## src/rtl/credit_pkg.sv

```systemverilog
// Shared types and width helper for the credit-link sender.
package credit_pkg;

  typedef enum logic [1:0] {
    S_RESET   = 2'd0,
    S_WAIT_RX = 2'd1,
    S_RUN     = 2'd2
  } credit_sender_state_t;

  // A counter that must hold 0..max needs one more code than max itself.
  function automatic int credit_w(input int max_credits);
    return $clog2(max_credits + 1);
  endfunction

endpackage

```

## src/rtl/credit_counter.sv

```systemverilog
// Up/down credit counter with synchronous clear and a sticky overflow flag.
module credit_counter
  import credit_pkg::*;
#(
  parameter  int MAX_CREDITS = 4,
  localparam int CREDIT_W    = credit_w(MAX_CREDITS)
) (
  input  logic                clk,
  input  logic                rst_n,
  input  logic                clear,
  input  logic                inc,
  input  logic                dec,
  output logic [CREDIT_W-1:0] count,
  output logic                overflow
);

  localparam logic [CREDIT_W-1:0] MAX_COUNT = CREDIT_W'(MAX_CREDITS);
  localparam logic [CREDIT_W-1:0] ONE       = CREDIT_W'(1);

  logic [CREDIT_W-1:0] count_q, count_d;
  logic                overflow_q, overflow_d;

  always_comb begin
    // NOTE: defaults first so every path assigns both outputs and no latch is inferred.
    count_d    = count_q;
    overflow_d = overflow_q;
    if (clear) begin
      count_d = '0;
    end else if (inc && !dec) begin
      if (count_q == MAX_COUNT) overflow_d = 1'b1;
      else                      count_d    = count_q + ONE;
    end else if (dec && !inc) begin
      count_d = count_q - ONE;
    end
  end

  // Overflow survives clear on purpose: only a full reset forgives it.
  always_ff @(posedge clk or negedge rst_n) begin
    if (!rst_n) begin
      count_q    <= '0;
      overflow_q <= 1'b0;
    end else begin
      // NOTE: non-blocking so each flop samples pre-edge values regardless of statement order.
      count_q    <= count_d;
      overflow_q <= overflow_d;
    end
  end

  assign count    = count_q;
  assign overflow = overflow_q;

endmodule

```

## src/rtl/credit_sender.sv

```systemverilog
// Credit-link sender: reset handshake FSM, payload register, credit counter.
// Optional CREDIT_SENDER_BYPASS_EN lets a credit returned this cycle be spent at once.
module credit_sender
  import credit_pkg::*;
#(
  parameter  int DATA_WIDTH  = 8,
  parameter  int MAX_CREDITS = 4,
  localparam int CREDIT_W    = credit_w(MAX_CREDITS)
) (
  input  logic                  clk,
  input  logic                  rst_n,
  input  logic                  src_valid,
  output logic                  src_ready,
  input  logic [DATA_WIDTH-1:0] src_data,
  output logic                  push_valid,
  output logic [DATA_WIDTH-1:0] push_data,
  input  logic                  push_credit,
  output logic                  push_sender_in_reset,
  input  logic                  push_receiver_in_reset,
  output logic [CREDIT_W-1:0]   credit_count,
  output logic                  credit_available,
  output logic                  credit_overflow
);

  credit_sender_state_t state_q, state_d;

  logic                  push_valid_q, push_valid_d;
  logic [DATA_WIDTH-1:0] push_data_q, push_data_d;
  logic                  run_active;
  logic                  counter_clear;
  logic                  transfer;

  always_ff @(posedge clk or negedge rst_n) begin
    if (!rst_n) state_q <= S_RESET;
    else        state_q <= state_d;
  end

  always_comb begin
    state_d = state_q;
    unique case (state_q)
      S_RESET:   state_d = S_WAIT_RX;
      S_WAIT_RX: if (!push_receiver_in_reset) state_d = S_RUN;
      S_RUN:     if (push_receiver_in_reset)  state_d = S_WAIT_RX;
      default:   state_d = S_RESET;
    endcase
  end

  // A receiver reset seen while running blocks the transfer in the same cycle.
  always_comb begin
    push_sender_in_reset = (state_q == S_RESET);
    run_active           = (state_q == S_RUN) && !push_receiver_in_reset;
    counter_clear        = !run_active;
`ifdef CREDIT_SENDER_BYPASS_EN
    src_ready            = run_active && (credit_available || push_credit);
`else
    src_ready            = run_active && credit_available;
`endif
  end

  assign transfer = src_valid && src_ready;

  always_comb begin
    push_valid_d = transfer;
    push_data_d  = transfer ? src_data : push_data_q;
  end

  always_ff @(posedge clk or negedge rst_n) begin
    if (!rst_n) begin
      push_valid_q <= 1'b0;
      // NOTE: the payload register is reset because its value is visible at the port.
      push_data_q  <= '0;
    end else begin
      push_valid_q <= push_valid_d;
      push_data_q  <= push_data_d;
    end
  end

  credit_counter #(
    .MAX_CREDITS (MAX_CREDITS)
  ) u_counter (
    .clk      (clk),
    .rst_n    (rst_n),
    .clear    (counter_clear),
    .inc      (push_credit),
    .dec      (transfer),
    .count    (credit_count),
    .overflow (credit_overflow)
  );

  assign credit_available = (credit_count != '0);
  assign push_valid       = push_valid_q;
  assign push_data        = push_data_q;

endmodule

```

## config.mk

```make
export PLATFORM = ihp-sg13g2
export DESIGN_NAME = credit_sender
export DESIGN_NICKNAME = d
export VERILOG_FILES = /design/src/rtl/credit_pkg.sv /design/src/rtl/credit_counter.sv /design/src/rtl/credit_sender.sv
export SDC_FILE = /design/constraint.sdc
export NUM_CORES = 1
export LEC_CHECK = 0
export BUFFER_PORTS_ARGS = -buffer_cell sg13g2_buf_4
export CAP_MARGIN = 20
export CORE_AREA = 20 20 83 86
export DETAILED_ROUTE_END_ITERATION = 10
export DIE_AREA = 0 0 103 106
export PLACE_DENSITY = 0.68
export REMOVE_ABC_BUFFERS = 1
export SLEW_MARGIN = 20
export SYNTH_ARGS = -nofsm -noshare
export SYNTH_HDL_FRONTEND = slang
export SYNTH_HIERARCHICAL = 1
export SYNTH_SLANG_ARGS = --single-unit
```

## constraint.sdc

```tcl
create_clock -name clk -period 1.9 [get_ports clk]
set_clock_uncertainty 0.1 [all_clocks]
set_input_delay 0.19 -clock clk [delete_from_list [all_inputs] [get_ports clk]]
set_output_delay 0.19 -clock clk [all_outputs]
set_load 0.01 [all_outputs]
```

==> results.cfg, run 1 <==
[worst_setup_path]
cp.required_ps = 1860
cp-start-kind = register
arrival_ps = 1280
r2r_slack_ps = 580
crit_path_max_fanout = 8
end_kind = register
path_class = register to register

[timing]
drv_fanout = 0
final_max_slew_viol_count = 0
worstMarginPinSlew_ps = 322
rsz0062_at_grt = no
fmax_mhz = 758
period_needed_ps = 1320
final-setup-viol-count = 0
relSlewSlack_pct = 87.2
tns_ps = 0
hold_violations = 0
period_share_pct = 69.5

[global_routing]
metal3_usage_pct = 5.66
antenna_found_initial = 0
metal2_usage_pct = 7.86
grt.busiest_layer = Metal2
grt_usage_pct = 3.30
grt_pass1_wl_um = 3750
grt_overflow_total = 0
grt_max_degree = 9
first_global_vias = 552
metal4_usage_pct = 0

[synth]
syn_area_per_cell_um2 = 21.6
synth_area_leaders = dfrbpq_1 59%, mux2_1 14%, nor2_1 4.1%, nand2b_1 3.6%, nor2b_1 2.9%
yosysUniqueCellTypes = 18
ys_ff_latch = 15
yosys.area.top_type = dfrbpq_1
netlist.area_leader.share_pct = 58.6
syn-cell-area_mm2 = 0.00125
yosysSeqAreaShare_pct = 58.6
yosys_warnings = 4
netlist_instances = 58

[hold_path]
hold_class = input pin to register

[cells_and_area]
num_antenna_cells = 0
fin_area_mm2 = 0.00171
fin_util_pct = 45.3
drive_gt1_share_pct = 38.3
area_growth_pct = 36.3
final_nets = 108
filler_cell_count = 226

[placement]
routabilityCongestion = 0.505
port_buffers = 28
postPlaceCellArea_mm2 = 0.00166
dp_hpwl_um = 2000

[clock_tree]
clock_path_buffers = 2
cts_buffers = 5
clkTransAtPathRegs_ps = 50
clock_latency_ps = 180
htree_levels = 2
cts-root-buf = buf_2
tritoncts = done
numClockSinks = 15
cts_resized = 0
postCtsSetupBuffers = 0
postCtsHoldBufs = 0

[floorplanning]
die_area_mm2 = 0.0109
initial_core_util_pct = 33.2
rows = 16
dieWidth_um = 103
tap_cells = 0
die_y_um = 106
ios = 29
coreArea_mm2 = 0.00377

[job]
drv_cap = 0

[detailed_routing]
vias = 512
route.detailed.wl_per_inst_um = 25.9
wl_metal2_um = 1190
metal3WireLength_um = 1250
drt_wl_total_um = 2440
drt-initial-drc-count = 31
ant_nets = 0
via_per_inst = 5.45
drc = 0
route.metal4.wl_um = 0
first_pass_iters = 3

[power]
p_per_area_mw_per_mm2 = 439
total_power_uw = 751
peakVddDrop_mv = 2.25
leakage_uw = 0.141

[run_status]
status = complete, no violations
## worst max-delay path, stage by stage, from the launching register on
cell,delay (ps)
dfrbpq_1,260
nor3_2,90
nor4_2,270
buf_1,270
mux2_1,210
## stage by stage
stage / worst slack, ps / hold WS (ps) / cells
final: 580 / 47.2 / 94
after global routing: 454 / 32.2 / 94
after CTS: 575 / 40.6 / 94
after detailed placement: 538 / 181 / 88
after global placement: 596 / 181 / 88
after floorplan: 511 / 146 / 57
## Yosys cell counts (all sizes together)
library cell  count
xnor2             1
inv               3
dfrbpq           15
and2              1
buf               1
nor2b             5
a221oi            1
xor2              1
a21oi             2
nand3b            1
nand2b            5
nand3             1
nor2              7
mux2             10
a22oi             2
nor3              1
nor4              1
## metal layers
layer	part of all wire [%]	up-vias
Metal1	-	282
Metal2	49	230
Metal3	51	0
Metal4	0	0
Metal5	0	-
## power breakdown
group / switching, uW / total [uW] / internal, uW
clock: 67.5 / 121 / 53.5
combinational: 46.6 / 125 / 78.4
sequential: 23.4 / 504 / 481
## cell usage in the layout, fill, tap and decap left out, drive strengths merged
master,instances
nor3,1
a221oi,1
nand3b,1
xnor2,1
nand2b,5
nor4,1
nor2,7
mux2,10
nor2b,5
a21oi,2
xor2,1
inv,4
nand3,1
and2,1
dfrbpq,15
buf,36
a22oi,2
## cells by family (layout without fill, tap and decap cells)
kind of cell    Yosys count  count (layout)  synth area share [%]
buf+inv                   4              40                  3.18
simple gates             22              22                  17.1
xor+xnor                  2               2                  2.32
mux                      10              10                  14.5
compound gates            5               5                  4.34
flops                    15              15                  58.6
## layout make-up
type | count | area, um2 | share of cell area [%]
multi-input cells | 39 | 479 | 28.0
inverters | 3 | 16.3 | 0.955
clock inverters | 1 | 5.44 | 0.318
repair buffers | 31 | 428 | 25.1
clock buffers | 5 | 45.4 | 2.65
flip-flops and latches | 15 | 735 | 43.0
## worst paths after layout
path,start,to,cells after the start
worst max-delay path,u_counter/count[1],push_data[5],4
worst min-delay path,push_receiver_in_reset,state_q[1],2
worst max register to register,u_counter/count[1],push_data[5],4
worst min register to register,u_counter/overflow,u_counter/overflow,1
max in group asynchronous,rst_n,push_data[7],2
min in group asynchronous,rst_n,push_data[6],1
## sequential cells by signal, summed over array words and instances, names as in the netlist
signal and cells:
push_valid 1, state_q 2, u_counter/count 3, push_data 8
u_counter/overflow 1
No activity file was read; power rests on OpenSTA's default activity.
==> run 2, diff against run 1 <==
- clock period: 1.9 -> 1.35 ns (I/O delays scaled with it)
==> results.cfg, run 2 (synthesis gave the netlist of run 1 again) <==
[run_status]
status = complete, no violations

[timing]
period_share_pct = 87.9
relSlewSlack_pct = 92.1
hold_violations = 0
rsz0062_at_grt = no
drv_fanout = 0
fmax_mhz = 843
period_needed_ps = 1190
worst_slack_ps = 163
worstMarginPinSlew_ps = 199
final-setup-viol-count = 0
final_max_slew_viol_count = 0

[worst_setup_path]
reg2reg_from = state_q[1]
cp.buffers_inverters = 1
cp-start-kind = register
arrival_ps = 950
cp.required_ps = 1120
end_kind = primary output
path_class = register to primary output
crit_family = simple AND/OR/NAND/NOR gates
crit_cells = 4
reg2reg_depth = 5
slowest_stage = dfrbpq_1
crit_path_max_fanout = 6
setup.worst_path.start = state_q[1]
path_cells = nor2b_1, nand2b_1, nor2_1, buf_4
max_stage_delay_ps = 230

[power]
p_int_uw = 863
p_switching_uw = 198
p_per_area_mw_per_mm2 = 607
sw_frac_of_total_pct = 18.6
leakage_uw = 0.137
seqPwrFrac_pct = 66.9
pwr-share-comb_pct = 16.6
total_power_uw = 1060
clkPwrFrac_pct = 16.5
peakVddDrop_mv = 2.30

[clock_tree]
clock_path_buffers = 2
cts-root-buf = buf_2
clock_latency_ps = 190
numClockSinks = 15
htree_levels = 2
tritoncts = done
cts_buffers = 5
clkTransAtPathRegs_ps = 50

[placement]
dp_hpwl_um = 1960
pre_cts_ws_ps = 191
port_buffers = 28
routabilityCongestion = 0.518

[floorplanning]
dieWidth_um = 103
die_area_mm2 = 0.0109
ios = 29
initial_core_util_pct = 33.2
coreArea_mm2 = 0.00377
die_y_um = 106
tap_cells = 0
rows = 16

[cells_and_area]
drive_gt1_share_pct = 38.1
num_antenna_cells = 0
area_growth_pct = 39.5
final_common_cell = buf_4
largest_reg_flops = 8
final_nets = 111
mostFrequentLayoutCells = 27 x buf_4, 15 x dfrbpq_1, 10 x mux2_1

[global_routing]
first_global_vias = 536
grt_overflow_total = 0
grt_max_degree = 9
antenna_found_initial = 0
grt_pass1_wl_um = 3690
grt_usage_pct = 3.45

[detailed_routing]
ant_nets = 0
vias = 512
drc = 0
route.detailed.wl_per_inst_um = 25.0
drt_wl_total_um = 2430
via_per_inst = 5.28
drt-initial-drc-count = 43
first_pass_iters = 4

[hold_path]
hold_class = input pin to register
hold_depth = 2
min-delay-start = src_data[6]

[job]
drv_cap = 0
run 2: power by group through the flow:
stage | clock, uW | sequential [uW] | combinational, uW
after floorplan | 0 | 719 | 74.1
after global placement | 0 | 719 | 177
after detailed placement | 0 | 720 | 178
after CTS | 179 | 711 | 182
after global routing | 196 | 718 | 191
final | 175 | 711 | 176
run 2: metrics by stage:
step | utilization (%) | cell area [um2] | hold WS [ps] | instances | setup TNS [ps]
floorplan | - | 1230 | 90.9 | 57 | -73.0
global placement | 44.8 | 1690 | 174 | 90 | 0
detailed placement | 44.8 | 1690 | 180 | 90 | 0
CTS | 46.5 | 1760 | 33.1 | 97 | 0
global route | 46.3 | 1750 | 13.8 | 97 | 0
finish | 46.3 | 1750 | 38.0 | 97 | 0
run 2: cell type report:
| class | count | area (um2) |
|---|---|---|
| Fill cell | 231 | 2020 |
| Sequential cell | 15 | 735 |
| Multi-Input combinational cell | 39 | 479 |
| Timing Repair Buffer | 34 | 468 |
| Clock buffer | 5 | 45.4 |
| Inverter | 3 | 16.3 |
| Clock inverter | 1 | 5.44 |
run 2: routing by layer:
layer	global-route usage, %	vias to the layer above	routed length, um
Metal5	0	-	0
Metal4	0	0	18
Metal3	5.99	2	1300
Metal2	8.09	223	1110
Metal1	-	287	-
run 2: timing repair:
action	CTS	global route
gates resized for setup	0	2
setup buffers	0	1
hold buffers	1	0
endpoints found under the setup margin	0	9
hold endpoints to repair	1	0
run 2: worst paths after layout:
| path | endpoint | slack, ps |
|---|---|---|
| setup / recovery | src_ready | 160 |
| hold / removal | push_data[6] | 40 |
| setup reg to reg | push_data[1] | 190 |
| hold reg to reg | u_counter/overflow | 190 |
| max in group asynchronous | push_data[0] | 880 |
| min in group asynchronous | push_data[2] | 50 |
==> run 3, diff against run 2 <==
- PLACE_DENSITY: 0.68 -> 0.7
- clock period: 1.35 -> 1 ns (I/O delays scaled with it)
==> results.cfg, run 3 (synthesis gave the netlist of run 1 again) <==
[run_status]
status = finished, violations left
violations = negative setup slack

[placement]
dp_hpwl_um = 2150
pre_cts_ws_ps = -84.2
port_buffers = 28
routabilityCongestion = 0.517
place_inst = 101

[clock_tree]
tritoncts = done
numClockSinks = 15
cts-root-buf = buf_2
clock_latency_ps = 180
clkTransAtPathRegs_ps = 50
clock_path_buffers = 2
cts_buffers = 5
htree_levels = 2

[timing]
relSlewSlack_pct = 90.5
worstMarginPinSlew_ps = 237
final_max_slew_viol_count = 0
final-setup-viol-count = 12
fmax_mhz = 914
worst_slack_ps = -94.2
rsz0062_at_grt = yes
drv_fanout = 0
tns_ps = -974
period_needed_ps = 1090
hold_violations = 0
period_share_pct = 109

[global_routing]
metal4_usage_pct = 0
grt_max_degree = 9
grt_overflow_total = 0
grt.busiest_layer = Metal2
first_global_vias = 620
grt_usage_pct = 3.80
antenna_found_initial = 0
metal3_usage_pct = 5.79
grt_pass1_wl_um = 4250
metal2_usage_pct = 10.0

[floorplanning]
initial_core_util_pct = 33.2
rows = 16
ios = 29
dieWidth_um = 103
coreArea_mm2 = 0.00377
die_area_mm2 = 0.0109
die_y_um = 106
tap_cells = 0

[power]
peakVddDrop_mv = 2.50
leakage_uw = 0.130
p_per_area_mw_per_mm2 = 757

[cells_and_area]
final_common_cell = buf_4
drive_gt1_share_pct = 39.7
fin_util_pct = 52.3
layout.area.seq_um2 = 735
filler_cell_count = 207
fin_cells = 116
multiInputGateArea_um2 = 494
mostFrequentLayoutCells = 27 x buf_4, 15 x dfrbpq_1, 13 x buf_1
area_growth_pct = 57.3
final_nets = 130
num_antenna_cells = 0
largest_reg_flops = 8

[worst_setup_path]
slowest_stage = nor4_2
reg2reg_depth = 5
path_class = register to register
crit_end = push_data[5]
max_stage_delay_ps = 230
cp.required_ps = 970
crit_path_max_fanout = 8
r2r_slack_ps = -90
cp-start-kind = register
reg2reg_from = state_q[1]
end_kind = register
path_cells = nand2b_1, nor4_2, buf_2, buf_8, mux2_1
arrival_ps = 1060
setup.worst_path.start = state_q[1]
timing.rr.end = push_data[5]

[detailed_routing]
drc = 0
route.metal4.wl_um = 23
ant_nets = 0
metal3WireLength_um = 1240
first_pass_iters = 3
via_per_inst = 5.16
drt_wl_total_um = 2710
wl_metal2_um = 1440
vias = 598
route.detailed.wl_per_inst_um = 23.3
drt-initial-drc-count = 56

[hold_path]
hold_class = input pin to register

[job]
drv_cap = 0
## run 3: power breakdown
group,internal (uW),switching [uW]
clock network,102,132
logic,197,123
registers,914,25.4
total,1210,281
## run 3: critical path: cells and delay by family (launching register included)
kind | cells | cell delay, ps
AND/OR/NAND/NOR | 2 | 300
buffers and inverters | 2 | 240
flip-flops | 1 | 190
multiplexers | 1 | 160
## run 3: worst min-delay path by stage
stage / startpoint / end / slack, ps / cells after the start
2_1_floorplan: push_receiver_in_reset / state_q[1] / 60 / 1
3_3_place_gp: u_counter/overflow / u_counter/overflow / 180 / 1
3_5_place_dp: u_counter/overflow / u_counter/overflow / 180 / 1
4_1_cts: src_data[2] / push_data[2] / 0.7 / 2
5_1_grt: src_data[0] / push_data[0] / 2 / 2
6_report: src_data[0] / push_data[0] / 10 / 2
## run 3: what timing repair did
item,in CTS,in global routing
hold buffers,3,3
setup endpoints to repair,13,14
gates resized for setup,6,2
setup buffers,3,0
endpoints found under the hold margin,3,3
pin swaps,2,0
## run 3: layout make-up
type                            instances  share of cell area [%]
Sequential cell                        15                    37.3
Timing Repair Buffer                   53                    34.3
Multi-Input combinational cell         39                    25.0
Clock buffer                            5                    2.30
Inverter                                3                   0.828
Clock inverter                          1                   0.276
## run 3: routing by layer
metal | share of wire [%] | vias up
Metal3 | 46 | 8
Metal5 | 0 | -
Metal2 | 53 | 264
Metal4 | 0.85 | 0
Metal1 | - | 326
## run 3: stage by stage
| step | cell area, um2 | hold slack [ps] | total power [uW] |
|---|---|---|---|
| 2_1_floorplan | 1230 | 55.9 | 1070 |
| 3_3_place_gp | 1770 | 181 | 1230 |
| 3_5_place_dp | 1770 | 181 | 1240 |
| 4_1_cts | 1920 | 0.712 | 1500 |
| 5_1_grt | 1970 | 2.44 | 1560 |
| 6_report | 1970 | 13.9 | 1490 |
